File: src/rtl/linecoding_pkg.sv
// Shared 8b/10b line-coding constants and aligner state type.
// Used by encoder_8b10b, decoder_10b8b and symbol_aligner_10b.
package linecoding_pkg;

    localparam int SYM_W = 10;

    localparam logic [SYM_W-1:0] K28_5_RDN = 10'h0FA;
    localparam logic [SYM_W-1:0] K28_5_RDP = 10'h305;

    typedef enum logic [1:0] {
        HUNT,
        VERIFY,
        LOCKED
    } align_state_e;

endpackage

File: src/rtl/comma_detect_10b.sv
// Combinational K28.5 detector on a 10-bit symbol {a..j} = [9:0].
// rd_pos flags the RD+ form of the comma.
module comma_detect_10b
    import linecoding_pkg::*;
(
    input  logic [SYM_W-1:0] sym,
    output logic             is_comma,
    output logic             rd_pos
);

    assign rd_pos   = (sym == K28_5_RDP);
    assign is_comma = (sym == K28_5_RDN) || rd_pos;

endmodule

File: src/rtl/symbol_aligner_10b.sv
// Serial comma aligner: hunts K28.5, verifies phase, emits aligned symbols.
// ALIGNER_STATS_EN adds a saturating realign_cnt output.
module symbol_aligner_10b
    import linecoding_pkg::*;
#(
    parameter int LOCK_COMMAS = 3,
    parameter int UNLOCK_ERRS = 2
) (
    input  logic             clk,
    input  logic             rst,
    input  logic             sin,
    input  logic             sin_valid,
    output logic [SYM_W-1:0] sym_out,
    output logic             sym_valid,
    output logic             sym_is_comma,
    output logic             locked
`ifdef ALIGNER_STATS_EN
    ,
    output logic [15:0]      realign_cnt
`endif
);

    localparam int CW = $clog2(LOCK_COMMAS + 1);
    localparam int EW = $clog2(UNLOCK_ERRS + 1);

    align_state_e     state_q, state_d;
    logic [8:0]       sr_q, sr_d;
    logic [3:0]       bit_q, bit_d;
    logic [CW-1:0]    cc_q, cc_d;
    logic [EW-1:0]    ec_q, ec_d;
    logic [SYM_W-1:0] sym_q, sym_d;
    logic             symc_q, symc_d;
    logic             symv_q, symv_d;

    logic [SYM_W-1:0] sr_nxt;
    logic             det_comma;
    logic             det_rdp;
    logic             comma;
    logic             boundary;
    logic             lock_last;
    logic             miss_last;

    // Only 9 bits of history are kept; the 10th is the incoming line bit.
    assign sr_nxt    = {sr_q, sin};
    assign comma     = det_comma | det_rdp;
    assign boundary  = (bit_q == 4'd9);
    assign lock_last = (cc_q == CW'(LOCK_COMMAS - 1));
    assign miss_last = (ec_q == EW'(UNLOCK_ERRS - 1));

    comma_detect_10b u_det (
        .sym      (sr_nxt),
        .is_comma (det_comma),
        .rd_pos   (det_rdp)
    );

    always_comb begin
        state_d = state_q;
        sr_d    = sr_q;
        bit_d   = bit_q;
        cc_d    = cc_q;
        ec_d    = ec_q;
        sym_d   = sym_q;
        symc_d  = symc_q;
        symv_d  = 1'b0;
        if (sin_valid) begin
            sr_d  = sr_nxt[8:0];
            bit_d = boundary ? 4'd0 : bit_q + 4'd1;
            unique case (state_q)
                HUNT: begin
                    if (comma) begin
                        bit_d   = 4'd0;
                        cc_d    = CW'(1);
                        state_d = VERIFY;
                    end
                end
                VERIFY: begin
                    if (comma && boundary) begin
                        if (cc_q != CW'(LOCK_COMMAS)) cc_d = cc_q + 1'b1;
                        if (lock_last) state_d = LOCKED;
                    end else if (comma) begin
                        bit_d = 4'd0;
                        cc_d  = CW'(1);
                    end
                end
                LOCKED: begin
                    if (boundary) begin
                        sym_d  = sr_nxt;
                        symc_d = comma;
                        symv_d = 1'b1;
                    end
                    // A comma on the boundary is aligned by definition.
                    if (comma && boundary) begin
                        ec_d = '0;
                    end else if (comma && miss_last) begin
                        state_d = HUNT;
                        bit_d   = 4'd0;
                        cc_d    = '0;
                        ec_d    = '0;
                    end else if (comma) begin
                        if (ec_q != EW'(UNLOCK_ERRS)) ec_d = ec_q + 1'b1;
                    end
                end
                default: state_d = HUNT;
            endcase
        end
    end

    always_ff @(posedge clk) begin
        if (!rst) begin
            state_q <= HUNT;
            sr_q    <= '0;
            bit_q   <= '0;
            cc_q    <= '0;
            ec_q    <= '0;
            sym_q   <= '0;
            symc_q  <= 1'b0;
            symv_q  <= 1'b0;
        end else begin
            state_q <= state_d;
            sr_q    <= sr_d;
            bit_q   <= bit_d;
            cc_q    <= cc_d;
            ec_q    <= ec_d;
            sym_q   <= sym_d;
            symc_q  <= symc_d;
            symv_q  <= symv_d;
        end
    end

    assign sym_out      = sym_q;
    assign sym_valid    = symv_q;
    assign sym_is_comma = symc_q;
    assign locked       = (state_q == LOCKED);

`ifdef ALIGNER_STATS_EN
    logic        realign;
    logic [15:0] rc_q, rc_d;

    // Counts VERIFY realigns and LOCKED->HUNT drops.
    assign realign = sin_valid && comma && !boundary &&
                     ((state_q == VERIFY) ||
                      (state_q == LOCKED && miss_last));

    always_comb begin
        rc_d = rc_q;
        if (realign && rc_q != 16'hFFFF) rc_d = rc_q + 16'd1;
    end

    always_ff @(posedge clk) begin
        if (!rst) rc_q <= '0;
        else      rc_q <= rc_d;
    end

    assign realign_cnt = rc_q;
`endif

endmodule
File: config.mk
export PLATFORM = ihp-sg13g2
export DESIGN_NAME = symbol_aligner_10b
export DESIGN_NICKNAME = d
export VERILOG_FILES = /design/src/rtl/linecoding_pkg.sv /design/src/rtl/comma_detect_10b.sv /design/src/rtl/symbol_aligner_10b.sv
export SDC_FILE = /design/constraint.sdc
export NUM_CORES = 1
export LEC_CHECK = 0
export ABC_AREA = 1
export BUFFER_PORTS_ARGS = -buffer_cell sg13g2_buf_2
export CAP_MARGIN = 20
export CORE_UTILIZATION = 50
export CTS_CLUSTER_DIAMETER = 80
export DETAILED_ROUTE_END_ITERATION = 6
export PLACE_DENSITY = 0.74
export SKIP_CTS_REPAIR_TIMING = 1
export SLEW_MARGIN = 25
export SYNTH_ARGS = -nofsm -noshare
export SYNTH_HDL_FRONTEND = slang
export SYNTH_SLANG_ARGS = --single-unit
File: constraint.sdc
create_clock -name clk -period 1.3 [get_ports clk]
set_input_delay 0.13 -clock clk [delete_from_list [all_inputs] [get_ports clk]]
set_output_delay 0.13 -clock clk [all_outputs]
set_load 0.01 [all_outputs]
==> results of run 1 <==
## flip-flops by register name, summed over array words and instances, names as in the netlist
| signal | count |
|---|---|
| sym_valid | 1 |
| sym_is_comma | 1 |
| bit_q | 4 |
| state_q | 2 |
| cc_q | 2 |
| sym_out | 10 |
| sr_q | 9 |
| ec_q | 2 |
## cell usage after synthesis (all sizes together)
| master | instances | area, um^2 |
|---|---|---|
| nor2b | 5 | 49.0 |
| tiehi | 1 | 7.26 |
| nor2 | 36 | 269 |
| inv | 31 | 194 |
| o21ai | 21 | 191 |
| a21oi | 27 | 245 |
| dfrbpq | 31 | 1520 |
| nor3 | 8 | 72.6 |
| nor4 | 1 | 10.9 |
| nand2 | 39 | 290 |
| a22oi | 1 | 10.8 |
| buf | 6 | 47.2 |
| nand3 | 15 | 136 |
| xnor2 | 2 | 29.0 |
| nand3b | 1 | 12.7 |
| nand4 | 2 | 21.8 |
## worst min-delay path by stage
stage	depth (start not counted)	endpoint	slack, ns
global placement	2	ec_q[1]	0.28
finish	3	sym_out[0]	0.1
floorplan	2	sym_out[0]	0.24
CTS	3	sym_out[0]	0.09
detailed placement	2	ec_q[1]	0.29
global route	3	sym_out[0]	0.1
## cell type report
class / instances / area share
tie cells: 31 / 0.0612
clock inverters: 1 / 0.00148
multi-input cells: 158 / 0.366
flip-flops and latches: 31 / 0.415
clock buffers: 9 / 0.0355
inverters: 31 / 0.0538
repair buffers: 29 / 0.0671
## where the power goes
| group | internal (uW) | switching (uW) |
|---|---|---|
| Clock | 255 | 219 |
| Combinational | 29.0 | 64.5 |
| Sequential | 1320 | 17.4 |
| Total | 1600 | 301 |
## logic make-up (layout without fill, tap and decap cells)
group                     after synthesis  in the layout
DFF                                    31             31
and+or+nand+nor                       107            107
other                                   1             31
xor gates and xnor gates                2              2
AOI/OAI and AO/OA                      49             49
buffers and inverters                  37             70
## critical path: cells and delay by family (launching register included)
family / cells / cell delay (ns)
AND/OR/NAND/NOR: 3 / 0.31
flip-flops: 1 / 0.23
AO/OA/AOI/OAI: 1 / 0.07
buffers and inverters: 5 / 0.47
## metal layers
metal | vias up | global-route usage
Metal5 | - | 0
Metal4 | 0 | 0
Metal3 | 18 | 0.0973
Metal2 | 637 | 0.144
Metal1 | 853 | -
## metrics by stage
stage                     hold slack [ns]  utilization
after floorplan                     0.235            -
after global placement              0.281        0.592
after detailed placement            0.289        0.592
after CTS                          0.0907        0.615
after global routing               0.0977        0.621
final                              0.0972        0.621
==> results.toml, run 1 <==
[setup_path]
path_cells = "inv_2 > nor2_1 > inv_1 > nor2_1 > inv_1 > nor2_2 > buf_4 > buf_1 > a21oi_1"
critPathMaxFanout = 8
cpPeakStageDelay_ns = 0.23
crit_slowest_cell = "dfrbpq_1"
required_ns = 1.40
crit_path_start = "state_q[1]"
worstReg2RegEnd = "sym_out[9]"
r2r_slack_ns = 0.12
rr_worst_depth = 9
end_kind = "register"
criticalPathCategory = "reg2reg"
cp-start-kind = "register"
r2r-start = "state_q[1]"
cp-endpoint = "sym_out[9]"
cp_data_arrival_time_ns = 1.29

[finish]
num_antenna_cells = 0
regArea_um2 = 1530
final_area_um2 = 3680
layoutNonFillerInstCount = 290
multi_input_area_um2 = 1340
drive_gt1_frac = 0.169
layout.nets = 295
area_delta_synth_final_pct = 18.4
final_cell_mix = "nand2_1, nor2_1, tiehi"
nFillCells = 334
final_common_cell = "nand2_1"

[drt]
vias = 1508
wl_per_cell_um = 17.0
antenna_left = 0
initialDrtViolationCount = 95
wl_metal2_mm = 2.62
dr_wl_metal4_um = 72
metal3WireLength_mm = 2.24
dr.max_layer_used = "Metal4"
vias_per_cell = 5.20
drc = 0
first_pass_iters = 4
totalWireLength_mm = 4.93

[floorplanning]
dieArea_um2 = 12900
coreArea_um2 = 5910
fp-row-count = 20
dieWidth_um = 114
start_util = 0.525
nWellTaps = 0
ios = 17
dieHeight_um = 114

[grt]
gr-total-overflow = 0
antenna_found_initial = 0
grt_usage = 0.0591
grt_pass1_wl_mm = 8.22
grt_start_max_net_pins = 9
grt_pass1_vias = 1537

[timing]
setup_tns_ns = 0
fin_skew_ns = 0.00640
hold_violations = 0
maxSlewHeadroom = 0.922
slew_violations = 0
drv_fanout = 0
setup_violations = 0
setup_ws_ns = 0.117
fin_crit_ns = 1.18
rsz0062_at_grt = "yes"
max_freq_ghz = 0.845
finalCritPeriodShare = 0.910
tightest_slew_ns = 0.196

[synthesis]
synthXorXnorAreaFrac = 0.00935
yosys.cell_types.count = 22
synthSimpleGateAreaFrac = 0.278
syn-mean-instance-area_um2 = 13.7
synth_mux_area_frac = 0
synth_compound_area_frac = 0.144
ys_ff_latch = 31
synthCells = 227
syn_area_um2 = 3100
ys_warn_count = 1
ys_seq_area_frac = 0.489
synth_comb_area_leader = "simple AND/OR/NAND/NOR gates"

[placed_design]
placed_area_um2 = 3500
post-place-ws_ns = 0.0709
hpwl_mm = 3.85
portBuffers = 16
gp_congestion = 0.445
place_inst = 278

[clock_network]
clk_path_buf_depth = 2
cts_root_buf = "buf_4"
cts.sinks = 31
ctsHtreeMaxLevel = 3
numCtsBuffers = 9
cts.reportedPaths.clkPinSlew_ns = 0.04
cts_tree = "done"
clock_latency_ns = 0.22

[power_and_ir_drop]
powerDensity_nw_per_um2 = 518
peakVddDrop_uv = 3410
p_total_uw = 1900
p_leak_uw = 0.151

[worst_hold_path]
hp-start = "sin"
hold_path.class = "in2reg"

[job]
drv_cap = 0

[status]
status = "complete, no violations"
No activity file was read; power rests on OpenSTA's default activity.
==> run 2: changes to the inputs <==
--- a/config.mk
+++ b/config.mk
@@ -11,7 +11,8 @@
 export CORE_UTILIZATION = 50
 export CTS_CLUSTER_DIAMETER = 80
 export DETAILED_ROUTE_END_ITERATION = 6
-export PLACE_DENSITY = 0.74
+export GPL_TIMING_DRIVEN = 0
+export PLACE_DENSITY = 0.71
 export SKIP_CTS_REPAIR_TIMING = 1
 export SLEW_MARGIN = 25
 export SYNTH_ARGS = -nofsm -noshare
==> run 2 against run 1 <==
  * Critical path depth increased by 2
  * Register-to-register slack about the same
  * Non-clock buffer count increased by 7
  * Flip-flop and latch count unchanged
  * Largest cell class unchanged
  * Global-route usage about the same
  * Die area unchanged
  * Power decreased by 0.18%
==> results.toml, run 2 (synthesis gave the netlist of run 1 again) <==
[status]
status = "complete, no violations"

[placed_design]
post-place-ws_ns = 0.00507
hpwl_mm = 4.05
portBuffers = 16
gp_congestion = 0.436

[finish]
num_antenna_cells = 0
final_common_cell = "nand2_1"
largest_register_ff_count = 10
layout.nets = 302
final_cell_mix = "nand2_1, nor2_1, tiehi"
finish.utilization = 0.633
area_delta_synth_final_pct = 20.6
drive_gt1_frac = 0.192
nFillCells = 321

[floorplanning]
dieWidth_um = 114
fp-row-count = 20
start_util = 0.525
nWellTaps = 0
coreArea_um2 = 5910
ios = 17
dieArea_um2 = 12900
dieHeight_um = 114

[grt]
grt_usage = 0.0594
gr-total-overflow = 0
antenna_found_initial = 0
grt_pass1_wl_mm = 8.33
grt_use_metal2 = 0.144
busiest_layer = "Metal2"
grt_use_metal3 = 0.0988
use_metal4 = 0
grt_pass1_vias = 1534
grt_start_max_net_pins = 9

[clock_network]
clock_latency_ns = 0.22
numCtsBuffers = 9
cts_root_buf = "buf_4"
cts.sinks = 31
clk_path_buf_depth = 2
cts.reportedPaths.clkPinSlew_ns = 0.04
ctsHtreeMaxLevel = 3
cts_tree = "done"

[setup_path]
cp-endpoint = "state_q[0]"
r2r-start = "sr_q[7]"
r2r_slack_ns = 0.12
cp-start-kind = "register"
rr_worst_depth = 11
crit_slowest_cell = "dfrbpq_1"
critPathMaxFanout = 4
cp_data_arrival_time_ns = 1.26
worstReg2RegEnd = "state_q[0]"
path_cells = "inv_2 > nand2_1 > nor2_2 > nand3_1 > nand2_2 > nand3_1 > nand2_2 > nand3_1 > nor2_1 > nor2_1 > nor2_1"
end_kind = "register"
crit_path_start = "sr_q[7]"
cpPeakStageDelay_ns = 0.20
required_ns = 1.39
criticalPathCategory = "reg2reg"

[timing]
drv_fanout = 0
setup_violations = 0
maxSlewHeadroom = 0.926
setup_ws_ns = 0.124
fin_skew_ns = 0.00711
max_freq_ghz = 0.851
tightest_slew_ns = 0.184
fin_crit_ns = 1.18
slew_violations = 0
hold_violations = 0
fin_hold_ws_ns = 0.108
finalCritPeriodShare = 0.904

[drt]
vias_per_cell = 5.12
vias = 1522
initialDrtViolationCount = 83
drc = 0
totalWireLength_mm = 5.16
first_pass_iters = 4
antenna_left = 0
wl_per_cell_um = 17.4

[worst_hold_path]
holdPathStages = 3
hold_path.class = "in2reg"

[power_and_ir_drop]
netSwitchingPower_uw = 294
intPower_uw = 1610
peakVddDrop_uv = 6400
powerDensity_nw_per_um2 = 508
p_leak_uw = 0.150
p_clk_frac = 0.243
seq_power_share = 0.704
p_total_uw = 1900
power.switching_fraction = 0.155
power_frac_comb = 0.053

[job]
drv_cap = 0
[run 2: changes by cell type in the layout (fill, tap and decap cells not counted), sizes merged]
cell,delta
buf,+7
[run 2: worst max-delay path: cells and delay by family, from the launching register on]
kind | cells | cell delay (ns)
AND/OR/NAND/NOR | 10 | 0.78
flip-flops | 1 | 0.20
buffers and inverters | 1 | 0.06
[run 2: worst min-delay path by stage]
stage / end / slack (ns) / start
floorplan: sym_out[0] / 0.24 / sin
global placement: ec_q[1] / 0.28 / ec_q[1]
detailed placement: ec_q[1] / 0.29 / ec_q[1]
CTS: sym_out[0] / 0.1 / sin
global route: sym_out[0] / 0.09 / sin
finish: sym_out[0] / 0.11 / sin
[run 2: power by group through the flow]
stage	Combinational (uW)	Sequential, uW	Clock (uW)
6_report	101	1340	462
5_1_grt	116	1340	521
2_1_floorplan	69.5	1340	0
4_1_cts	95.1	1330	478
3_3_place_gp	90.1	1350	0
3_5_place_dp	94.9	1350	0
[run 2: layer usage]
metal | part of all wire | wire length (um)
Metal5 | 0 | 0
Metal4 | 0.0035 | 18
Metal3 | 0.46 | 2370
Metal2 | 0.54 | 2780
[run 2: layout make-up]
type                            instances  area [um^2]  share of cell area
Clock inverter                          1         5.44             0.00145
Sequential cell                        31         1530               0.408
Clock buffer                            9          131              0.0349
Tie cell                               31          225              0.0601
Timing Repair Buffer                   30          256              0.0683
Inverter                               31          201              0.0538
Buffer                                  6         47.2              0.0126
Multi-Input combinational cell        158         1350               0.361
[run 2: stage by stage]
step	cells	setup TNS [ns]	cell area [um^2]
detailed placement	280	0	3520
finish	297	0	3740
global placement	273	0	3470
global route	297	-0.00399	3740
CTS	290	-0.0165	3650
floorplan	257	0	3320
==> run 3: changes to the inputs <==
==> constraint.sdc (replaced) <==
create_clock -name clk -period 1.1 [get_ports clk]
set_input_delay 0.11 -clock clk [delete_from_list [all_inputs] [get_ports clk]]
set_output_delay 0.11 -clock clk [all_outputs]
set_load 0.01 [all_outputs]
==> run 3 against run 2 <==
  * Largest power group unchanged
  * Design area increased by 5.9%
  * Critical endpoint unchanged
  * Combinational power rose by 33%
  * Clock skew grew 0.0019 ns
  * Flip-flop and latch count unchanged
  * The flow now finishes with violations (negative setup slack)
  * Routed wire length increased by 7.2%
  * Worst setup slack got worse by 0.17 ns
  * Core utilization up 3.7 points
  * Register-to-register slack worse by 0.17 ns
  * Clock power grew 19%
  * Critical path type unchanged
  * Power increased by 19%
==> results.toml, run 3 (synthesis gave the netlist of run 1 again) <==
[status]
status = "complete, but fails checks"
failed_checks = "negative setup slack"

[grt]
grt_pass1_wl_mm = 8.33
antenna_found_initial = 0
gr-total-overflow = 0
grt_pass1_vias = 1534
grt_usage = 0.0594
grt_start_max_net_pins = 9

[setup_path]
cp-start-kind = "register"
cp_data_arrival_time_ns = 1.24
cpPeakStageDelay_ns = 0.20
end_kind = "register"
crit_slowest_cell = "dfrbpq_2"
crit_path_start = "sr_q[8]"
required_ns = 1.19
critPathMaxFanout = 4
r2r-start = "sr_q[8]"
path_cells = "inv_4 > nand2_2 > nor2_2 > nand3_1 > nand2_2 > nand3_1 > nand2_2 > nand3_1 > nor2_1 > nor2_1 > nor2_2"
criticalPathCategory = "reg2reg"

[floorplanning]
fp-row-count = 20
dieWidth_um = 114
ios = 17
dieHeight_um = 114
start_util = 0.525
coreArea_um2 = 5910
nWellTaps = 0
dieArea_um2 = 12900

[clock_network]
clk_path_buf_depth = 2
cts.reportedPaths.clkPinSlew_ns = 0.04
clock_latency_ns = 0.22
cts_tree = "done"
cts_root_buf = "buf_4"
ctsHtreeMaxLevel = 3
cts.sinks = 31
numCtsBuffers = 9

[power_and_ir_drop]
power.switching_fraction = 0.159
power_frac_comb = 0.059
peakVddDrop_uv = 10200
powerDensity_nw_per_um2 = 573
seq_power_share = 0.699
p_clk_frac = 0.242
intPower_uw = 1910
netSwitchingPower_uw = 362
p_leak_uw = 0.140

[finish]
num_antenna_cells = 0
final_common_cell = "tiehi"
final_area_um2 = 3960
layout.nets = 314
drive_gt1_frac = 0.275
final_cell_mix = "tiehi, nand2_1, buf_1"
layoutNonFillerInstCount = 309
area_delta_synth_final_pct = 27.7
largest_register_ff_count = 10
nFillCells = 307

[timing]
hold_violations = 0
finalCritPeriodShare = 1.04
drv_fanout = 0
max_freq_ghz = 0.871
slew_violations = 0
setup_ws_ns = -0.0475
maxSlewHeadroom = 0.909
fin_hold_ws_ns = 0.0898
setup_violations = 2
tightest_slew_ns = 0.228
fin_skew_ns = 0.00898
fin_crit_ns = 1.15
rsz0062_at_grt = "yes"

[drt]
initialDrtViolationCount = 78
vias = 1594
metal3WireLength_mm = 2.42
drc = 0
antenna_left = 0
wl_metal2_mm = 3.08
dr_wl_metal4_um = 34
first_pass_iters = 4
totalWireLength_mm = 5.54
wl_per_cell_um = 17.9
vias_per_cell = 5.16

[placed_design]
gp_congestion = 0.436
portBuffers = 16
hpwl_mm = 4.05
place_inst = 280
placed_area_um2 = 3520

[job]
drv_cap = 0

[worst_hold_path]
hp-start = "sin"
hold_path.class = "in2reg"
run 3: cell count changes in the layout (fill, tap and decap cells not counted), sizes merged:
cell,previous run,this run
buf,45,57
run 3: final timing paths:
check,endpoint,slack (ns),cells past startpoint
max,state_q[0],-0.05,11
min,sym_out[0],0.09,3
max reg2reg,state_q[0],-0.05,11
min reg2reg,ec_q[1],0.30,2
run 3: cell type report:
| type | count | area (um^2) | area share |
|---|---|---|---|
| clock inverter | 1 | 5.44 | 0.00137 |
| buffer | 6 | 47.2 | 0.0119 |
| inverter | 31 | 214 | 0.0540 |
| tie | 31 | 225 | 0.0568 |
| sequential | 31 | 1540 | 0.388 |
| clock buffer | 9 | 131 | 0.0330 |
| timing repair buffer | 42 | 359 | 0.0906 |
| multi-input combinational | 158 | 1450 | 0.365 |
run 3: power by group through the flow:
stage / Combinational, uW / Sequential, uW / Clock, uW
floorplan: 82.1 / 1590 / 0
global route: 150 / 1590 / 616
CTS: 112 / 1580 / 565
finish: 134 / 1590 / 550
detailed placement: 112 / 1590 / 0
global placement: 107 / 1590 / 0
run 3: critical path, delay by kind of cell, from the launching register on:
| family | cells | cell delay, ns |
|---|---|---|
| buffers and inverters | 1 | 0.03 |
| AND/OR/NAND/NOR | 10 | 0.78 |
| flip-flops | 1 | 0.20 |
run 3: metrics by stage:
step | utilization | TNS [ns] | worst slack, ns | power [uW]
floorplan | - | 0 | 0.0470 | 1670
global placement | 0.586 | -1.04 | -0.0894 | 1700
detailed placement | 0.595 | -2.16 | -0.195 | 1700
CTS | 0.618 | -2.40 | -0.209 | 2250
global route | 0.670 | -0.806 | -0.187 | 2350
finish | 0.670 | -0.0922 | -0.0475 | 2270
run 3: routing by layer:
metal   share of wire  track usage
Metal2           0.56        0.144
Metal3           0.44       0.0988
Metal4         0.0061            0
Metal5              0            0
